--- src/rtl/render_pkg.sv ---
// rtl/render_pkg.sv - shared renderer constants and types
//
// Holds the screen geometry, frame/Z buffer widths, the Z-buffer far value,
// the buffer address type and the frame sequencer state encoding.
// Port summary: none (package).
`timescale 1ns/1ps
package render_pkg;
    localparam int SCREEN_W   = 320;
    localparam int SCREEN_H   = 240;
    localparam int NUM_PIXELS = SCREEN_W * SCREEN_H;
    localparam int FB_ADDR_W  = 17;
    localparam int FB_PIXEL_W = 12;
    localparam int ZB_W       = 8;
    localparam logic [ZB_W-1:0] Z_FAR = 8'hFF;

    typedef logic [FB_ADDR_W-1:0] fb_addr_t;

    typedef enum logic [2:0] {
        ST_IDLE      = 3'd0,
        ST_CLEAR     = 3'd1,
        ST_LAUNCH    = 3'd2,
        ST_WAIT_BUSY = 3'd3,
        ST_WAIT_IDLE = 3'd4,
        ST_DONE      = 3'd5
    } frame_state_t;
endpackage

--- src/rtl/rise_edge_detect.sv ---
// rtl/rise_edge_detect.sv - single-cycle rising-edge strobe for a level input
//
// Ports:
//   clk     in   clock
//   rst     in   synchronous active-high reset
//   i_level in   level input
//   o_rise  out  high for the cycle in which i_level is 1 and was 0 last cycle
`timescale 1ns/1ps
module rise_edge_detect (
    input  logic clk,
    input  logic rst,
    input  logic i_level,
    output logic o_rise
);
    logic prev_q;
    logic prev_d;

    always_comb begin
        prev_d = i_level;
    end

    // Reset loads the live level so an input held high through reset
    // does not look like a fresh edge afterwards.
    always_ff @(posedge clk) begin
        if (rst) begin
            prev_q <= i_level;
        end else begin
            prev_q <= prev_d;
        end
    end

    assign o_rise = i_level & ~prev_q;
endmodule

--- src/rtl/frame_controller.sv ---
// rtl/frame_controller.sv - per-frame sequencer: buffer clear, geometry launch, raster wait
//
// Ports:
//   clk, rst            clock, synchronous active-high reset
//   i_start             frame request level (rising edge starts a frame)
//   i_increment_frame   level (rising edge advances the animation index in IDLE)
//   i_rast_busy         rasterizer busy
//   o_geom_start        one-cycle geometry launch pulse
//   o_frame_idx         animation frame index
//   o_mem_sel           1 = clear port owns the FB/ZB write ports
//   o_clr_addr          clear write address
//   o_clr_fb_we/data    frame buffer clear write
//   o_clr_zb_we/data    Z-buffer clear write
//   o_busy              high outside IDLE
//   o_frame_done        one-cycle pulse at successful frame end
//   o_timeout           sticky timeout flag, cleared by rst or the next start
`timescale 1ns/1ps
module frame_controller
    import render_pkg::*;
#(
    parameter int              NUM_PIXELS      = render_pkg::NUM_PIXELS,
    parameter int              ADDR_W          = FB_ADDR_W,
    parameter int              FB_W            = FB_PIXEL_W,
    parameter int              ZB_W            = render_pkg::ZB_W,
    parameter logic [FB_W-1:0] CLEAR_COLOR     = '0,
    parameter logic [ZB_W-1:0] Z_FAR           = render_pkg::Z_FAR,
    parameter int              NUM_ANIM_FRAMES = 16,
    parameter int              TIMEOUT_CYCLES  = 50000
) (
    input  logic                               clk,
    input  logic                               rst,
    input  logic                               i_start,
    input  logic                               i_increment_frame,
    input  logic                               i_rast_busy,
    output logic                               o_geom_start,
    output logic [$clog2(NUM_ANIM_FRAMES)-1:0] o_frame_idx,
    output logic                               o_mem_sel,
    output logic [ADDR_W-1:0]                  o_clr_addr,
    output logic                               o_clr_fb_we,
    output logic [FB_W-1:0]                    o_clr_fb_data,
    output logic                               o_clr_zb_we,
    output logic [ZB_W-1:0]                    o_clr_zb_data,
    output logic                               o_busy,
    output logic                               o_frame_done,
    output logic                               o_timeout
);
    localparam int IDX_W = $clog2(NUM_ANIM_FRAMES);
    localparam int TMO_W = $clog2(TIMEOUT_CYCLES);
    localparam logic [ADDR_W-1:0] LAST_ADDR = ADDR_W'(NUM_PIXELS - 1);
    localparam logic [IDX_W-1:0]  LAST_IDX  = IDX_W'(NUM_ANIM_FRAMES - 1);
    localparam logic [TMO_W-1:0]  TMO_LAST  = TMO_W'(TIMEOUT_CYCLES - 1);

    frame_state_t      state_q, state_d;
    logic [IDX_W-1:0]  idx_q, idx_d;
    logic [ADDR_W-1:0] addr_q, addr_d;
    logic [TMO_W-1:0]  tmo_q, tmo_d;
    logic              timeout_q, timeout_d;
    logic              geom_start_q, geom_start_d;
    logic              clr_active_q, clr_active_d;
    logic              busy_q, busy_d;
    logic              done_q, done_d;
    logic              start_rise;
    logic              inc_rise;

    rise_edge_detect u_start_edge (
        .clk     (clk),
        .rst     (rst),
        .i_level (i_start),
        .o_rise  (start_rise)
    );

    rise_edge_detect u_inc_edge (
        .clk     (clk),
        .rst     (rst),
        .i_level (i_increment_frame),
        .o_rise  (inc_rise)
    );

    always_comb begin
        state_d   = state_q;
        idx_d     = idx_q;
        addr_d    = addr_q;
        tmo_d     = tmo_q;
        timeout_d = timeout_q;

        case (state_q)
            ST_IDLE: begin
                // Increment is applied even when start rises in the same
                // cycle, so the new frame renders with the advanced index.
                if (inc_rise) begin
                    idx_d = (idx_q == LAST_IDX) ? '0 : idx_q + 1'b1;
                end
                if (start_rise) begin
                    state_d   = ST_CLEAR;
                    addr_d    = '0;
                    timeout_d = 1'b0;
                end
            end
            ST_CLEAR: begin
                if (addr_q == LAST_ADDR) begin
                    state_d = ST_LAUNCH;
                end else begin
                    addr_d = addr_q + 1'b1;
                end
            end
            ST_LAUNCH: begin
                tmo_d   = '0;
                state_d = ST_WAIT_BUSY;
            end
            ST_WAIT_BUSY, ST_WAIT_IDLE: begin
                // One counter spans both wait states, measured from launch.
                if (tmo_q != TMO_LAST) begin
                    tmo_d = tmo_q + 1'b1;
                end
                if ((state_q == ST_WAIT_BUSY) && i_rast_busy) begin
                    state_d = ST_WAIT_IDLE;
                end else if ((state_q == ST_WAIT_IDLE) && !i_rast_busy) begin
                    state_d = ST_DONE;
                end else if (tmo_q == TMO_LAST) begin
                    timeout_d = 1'b1;
                    state_d   = ST_IDLE;
                end
            end
            ST_DONE: begin
                state_d = ST_IDLE;
            end
            default: begin
                state_d = ST_IDLE;
            end
        endcase

        // The launch pulse is registered from the LAUNCH state itself, so it
        // lands one cycle after the sweep ends; the other flags track state_d
        // and therefore coincide with the state they describe.
        geom_start_d = (state_q == ST_LAUNCH);
        clr_active_d = (state_d == ST_CLEAR);
        busy_d       = (state_d != ST_IDLE);
        done_d       = (state_d == ST_DONE);
    end

    always_ff @(posedge clk) begin
        if (rst) begin
            state_q      <= ST_IDLE;
            idx_q        <= '0;
            addr_q       <= '0;
            tmo_q        <= '0;
            timeout_q    <= 1'b0;
            geom_start_q <= 1'b0;
            clr_active_q <= 1'b0;
            busy_q       <= 1'b0;
            done_q       <= 1'b0;
        end else begin
            state_q      <= state_d;
            idx_q        <= idx_d;
            addr_q       <= addr_d;
            tmo_q        <= tmo_d;
            timeout_q    <= timeout_d;
            geom_start_q <= geom_start_d;
            clr_active_q <= clr_active_d;
            busy_q       <= busy_d;
            done_q       <= done_d;
        end
    end

    assign o_geom_start  = geom_start_q;
    assign o_frame_idx   = idx_q;
    assign o_mem_sel     = clr_active_q;
    assign o_clr_addr    = addr_q;
    assign o_clr_fb_we   = clr_active_q;
    assign o_clr_fb_data = CLEAR_COLOR;
    assign o_clr_zb_we   = clr_active_q;
    assign o_clr_zb_data = Z_FAR;
    assign o_busy        = busy_q;
    assign o_frame_done  = done_q;
    assign o_timeout     = timeout_q;
endmodule

--- config.mk ---
export PLATFORM = asap7
export DESIGN_NAME = frame_controller
export DESIGN_NICKNAME = d
export VERILOG_FILES = /design/src/rtl/render_pkg.sv /design/src/rtl/rise_edge_detect.sv /design/src/rtl/frame_controller.sv
export SDC_FILE = /design/constraint.sdc
export NUM_CORES = 1
export LEC_CHECK = 0
export BUFFER_PORTS_ARGS = -buffer_cell BUFx2_ASAP7_75t_R
export CORE_MARGIN = 1
export CORE_UTILIZATION = 50
export CORNER = BC
export CTS_BUF_LIST = BUFx4_ASAP7_75t_R BUFx8_ASAP7_75t_R
export DETAILED_ROUTE_END_ITERATION = 10
export GPL_TIMING_DRIVEN = 0
export PLACE_DENSITY = 0.72
export SYNTH_ARGS = -nofsm -noshare
export SYNTH_HDL_FRONTEND = slang
export SYNTH_SLANG_ARGS = --single-unit
--- constraint.sdc ---
# times in ps, capacitances in fF
create_clock -name clk -period 470 [get_ports clk]
set_input_delay 0 -clock clk [delete_from_list [all_inputs] [get_ports clk]]
set_output_delay 0 -clock clk [all_outputs]
set_load 5 [all_outputs]
* Word level (Yosys, flattened, before mapping)
Index checks and enable logic that the tools add are counted.
** Operators by class
- Add/subtract/negate cells :: 3
- Equal/unequal tests :: 16
- Muxes and demuxes :: 17
- Bitwise operators :: 4
- Reduce and logical (&&, ||, !) cells :: 13
** Operators with widths (number)
- $mux W17 :: 2
- $pmux W17 S2 :: 1
- $pmux W16 S2 :: 1
- $add A17 B1 Y17 const B :: 1
- $eq A17 B17 Y1 const B :: 1
- $add A16 B1 Y16 const B :: 1
- $eq A16 B16 Y1 const B :: 1
- $mux W16 :: 1
- $ne A16 B16 Y1 const B :: 1
- $mux W3 :: 5
- $ne A2 B2 Y1 const B :: 6
- $pmux W3 S4 :: 1
- $eq A3 B1 Y1 const B :: 2
- $eq A3 B2 Y1 const B :: 2
- $eq A3 B3 Y1 const B :: 2
- $reduce_bool A2 Y1 :: 3
- $reduce_and A5 Y1 :: 1
- $add A4 B1 Y4 const B :: 1
- $eq A4 B4 Y1 const B :: 1
- $mux W1 :: 4
- $mux W4 :: 1
- $reduce_and A2 Y1 :: 2
- $logic_not A3 Y1 :: 1
- $reduce_and A3 Y1 :: 1
- 7 further kinds :: 10
** Word-level totals
- Register bits :: 47
- Input bits :: 5

* Longest topological paths before layout
- Depth after elaboration :: 6
- Gate-level depth with buffers :: 8

* By module
From an unflattened synthesis, not the netlist that was laid out.
** Unflattened totals
- Cell total of the unflattened synthesis :: 302
- Area total of the unflattened synthesis :: 36.596 µm²
** Modules (own cells, without submodules)
- frame_controller :: times used 1, cells an instance 298, area each 35.721 µm²
- rise_edge_detect :: times used 2, cells an instance 2, area each 0.437 µm²

* Worst setup path after synthesis
Ideal clock, no wire load.
- Path type :: register to register
- Start :: register addr_q[3], in the netlist o_clr_addr[3]
- End :: register addr_q[11], in the netlist o_clr_addr[11]
- Data arrival time :: 224.0 ps
- Setup slack :: 238.3 ps
- Stages on the path, launching flop included :: 9
- Clock period less this slack :: 231.7 ps
- Cells stage by stage :: DFFHQNx1 > OR5x1 > OR4x1 > BUFx6f > OR3x2 > AND3x2 > BUFx6f > AO21x1 > AO21x2
** Between the ends
- Word-level cells in the longest chain between the ends :: 3
** Ends and longest elaborated chain
- start, declared :: RTL line frame_controller.sv:55 : logic [ADDR_W-1:0] addr_q, addr_d;
- start signal, assigned :: RTL line frame_controller.sv:155 : addr_q <= addr_d;
- $add A17 B1 Y17 / $eq A17 B17 Y1 (equally long branches) :: RTL line frame_controller.sv:103, frame_controller.sv:100
- $mux W17 / $ne A2 B2 Y1 (equally long branches)
- $pmux W17 S2 / $reduce_and A3 Y1 (equally long branches)
Parallel ways exist; a longest one is shown, timed or not. The select of a mux whose other input is x is not followed.
A chain may end at the register's enable or synchronous reset.

* Worst setup path after layout
- Start :: register addr_q[3], in the netlist o_clr_addr[3]
- End :: register addr_q[12], in the netlist o_clr_addr[12]
Same word-level chain as after synthesis.

==> results.txt <==
Status - finished, final reports clean
Critical Path Source - o_clr_addr[3]
Via density - 5.98
First-pass GRT wire length - 1050 um
Post-synthesis compound-gate area fraction - 20.0%
Yosys warns - 1
Critical path class - register to register
Filler instances - 418
Largest family of logic cells by synthesized area - simple AND/OR/NAND/NOR gates
Sequential power share - 55.5%
Seq cells post-synth - 47
Die height - 10.5 um
Rows - 31
Worst Hold Class - input port to register
Die area - 111 um^2
Fin crit share - 52.6%
Maxcap violations - 0
CTS sink count - 47
P_sw - 0.0000720 W
Fin cells - 433
Antenna Nets Post-Route - 0
Area Overhead vs Synth - 17.8%
Static leakage - 27.8 nW
Area share of the largest cell type after synthesis - 37.7%
Cell total after placement - 414
Final Wtd Congestion - 0.523
Clk pin slew, worst setup/hold paths - 19 ps
Setup Fix Bufs, Post-CTS - 0
Clock Latency Late Sink - 43 ps
Async SR Flop Fraction - 0%
Die W - 10.5 um
Startpoint types - register
Post-Synthesis Cells - 303
Sw Share - 26.1%
Vias in the first global route - 2447
Ant. Diodes - 0
Reg-to-reg endpoint - o_clr_addr[12]
GR peak layer - M2
Most frequent cell after synthesis - DFFHQNx1
Clock skew - 2.94 ps
Port bufs - 31
Setup Viol. Count Final - 0
RSZ-0062 raised after global routing - no
Avg WL per Cell - 1.46 um
Seq/Total Area, Yosys - 37.7%
Tot GR Track Use - 7.12%
Tightest Pin Transition - 45.0 ps
DR DRC count - 0
Hold path start - rst
Core area - 71.0 um^2
CP Capture Point - o_clr_addr[12]
Adder-cell area share of the yosys netlist - 0%
Reg2reg start - o_clr_addr[3]
M4 global-route usage - 2.87%
Combinational group share of total power - 14.4%
Mapped Area - 36.4 um^2
Simple-gate share of the synthesized area - 26.1%
Final Critical Period - 247 ps
Clock tree buffer depth - 2
Cell taking the most area after synthesis - DFFHQNx1
Post-Route WL - 633 um
Type of destination of the critical path - register
Area share of xor/xnor cells in the synthesized design - 3.53%
CP required - 511 ps
Final nets - 376
Clock share of power - 30.2%
CTS tree - built
Depth of the most critical reg-to-reg path - 8
DR pass1 iterations - 3
Grt M3 use - 13.0%
CTS root buf - BUFx4
Crit path max fanout - 10
Vias - 2588
Worst EP arrival - 289 ps
Internal cell power - 0.000204 W
Hold Violations, Final - 0
H-tree levels - 2
Max VDD drop - 1.69 mV
Initial core utilization - 51.3%
Worst relative slew slack - 85.9%
Synth area leaders - DFFHQNx1 (38%), AO21x1 (6.5%), BUFx2 (6.0%)
Reg2reg setup slack - 223 ps
Iter 0 DRT Violations - 80
Num ports - 53
Total gr overflow - 0
Synth cell count leaders - DFFHQNx1 (47), INVx1 (43), BUFx2 (30)
Fmax - 4040 MHz
Share of post-route cells with drive strength above 1 - 40.4%
Power density cells - 6450 nW/um^2
Post-DP HPWL - 479 um
Ys flop type - DFFHQNx1
Setup TNS - 0 ps
CTS Buf Count - 5
Post-synth cell types - 33
Final Max Tran Viols - 0
M2 Usage GRT - 16.9%
Largest net degree at the start of global routing - 14
Syn avg cell area - 0.120 um^2
## per-layer routing
| metal | wire (um) | vias to the layer above | share of wire (%) |
|---|---|---|---|
| M1 | - | 1117 | - |
| M2 | 280 | 1332 | 44 |
| M3 | 277 | 112 | 44 |
| M4 | 54 | 27 | 8.5 |
| M5 | 21 | 0 | 3.3 |
| M6 | 0 | 0 | 0 |
| M7 | 0 | - | 0 |
## per-stage QoR
stage | util [%] | setup slack [ps] | area [um^2] | hold WS [ps] | total power, W
after floorplan | - | 238 | 37.2 | -9.20 | 0.000191
after global placement | 58.1 | 223 | 41.2 | 2.50 | 0.000196
after detailed placement | 58.1 | 224 | 41.2 | 2.90 | 0.000197
after CTS | 60.4 | 225 | 42.9 | 0.214 | 0.000278
after global routing | 60.4 | 217 | 42.9 | 0.777 | 0.000284
final | 60.4 | 223 | 42.9 | 0.783 | 0.000276
## cells by family after synthesis
kind of cell | count (synthesis)
AND/OR/NAND/NOR | 101
buffers and inverters | 76
AO/OA/AOI/OAI | 69
flip-flops | 47
XOR/XNOR | 8
other | 2
## cells in the final DEF (no fill, tap or decap)
master / synthesis / routed
AND2x2: 13 / 13
AND3x1: 18 / 18
AND3x2: 1 / 1
AND4x1: 3 / 3
AND4x2: 3 / 3
AND5x1: 3 / 3
AO21x1: 27 / 27
AO21x2: 7 / 7
AO32x1: 2 / 2
AOI211x1: 2 / 2
AOI21x1: 5 / 5
BUFx2: 30 / 73
BUFx4: 0 / 5
BUFx6f: 2 / 2
BUFx8: 1 / 2
DFFHQNx1: 47 / 47
INVx1: 43 / 43
INVx2: 0 / 1
NAND2x1: 7 / 7
NOR2x1: 13 / 13
OA211x2: 7 / 7
OA21x2: 9 / 9
OA22x2: 1 / 1
OA31x2: 1 / 1
OAI21x1: 8 / 8
OR2x2: 11 / 11
OR3x1: 9 / 9
OR3x2: 4 / 4
OR3x4: 2 / 2
OR4x1: 9 / 9
OR5x1: 5 / 5
TIEHIx1: 1 / 8
TIELOx1: 1 / 12
XNOR2x2: 4 / 4
XOR2x2: 4 / 4
## worst max-delay path, stage by stage (launching register included)
cell	delay (ps)
DFFHQNx1	50
OR5x1	38
OR4x1	31
BUFx6f	17
OR3x2	33
AND3x2	23
BUFx6f	18
AO21x1	17
AO21x2	17
## power by group through the flow
stage / clock network [W] / logic (W) / registers [W]
floorplan: 0 / 0.0000323 / 0.000159
global placement: 0 / 0.0000373 / 0.000159
detailed placement: 0 / 0.0000374 / 0.000159
CTS: 0.0000850 / 0.0000397 / 0.000153
global route: 0.0000889 / 0.0000415 / 0.000153
finish: 0.0000833 / 0.0000398 / 0.000153
## layout make-up
class                   count  area [um^2]  area share, %
clock inverters             1       0.0583          0.136
multi-input cells         178         18.1           42.1
clock buffers               6        0.685           1.60
tie cells                  20        0.875           2.04
repair buffers             43         3.13           7.32
plain buffers              33         2.65           6.19
well taps                  62         1.81           4.22
inverters                  43         1.88           4.39
flip-flops and latches     47         13.7           32.0
## timing repair
action | 4_1_cts | 5_1_grt
hold endpoints to repair | 12 | 0
resized for setup | 0 | 0
hold buffers | 12 | 0
## state kept, by name, indices dropped and copies added, names as in the netlist, 3 cells and up
signal / cells
tmo_q: 16
o_frame_idx: 4
state_q: 3
o_clr_addr: 17
## worst min-delay path by stage
| stage | to | slack [ps] | cells after the start |
|---|---|---|---|
| final | o_clr_addr[16] | 0.8 | 5 |
| after global routing | o_clr_addr[16] | 0.8 | 5 |
| after CTS | o_clr_addr[16] | 0.2 | 5 |
| after detailed placement | u_start_edge.prev_q | 3 | 1 |
| after global placement | u_start_edge.prev_q | 2 | 1 |
| after floorplan | u_inc_edge.prev_q | -9 | 0 |
(Power assumes the default switching activity.)
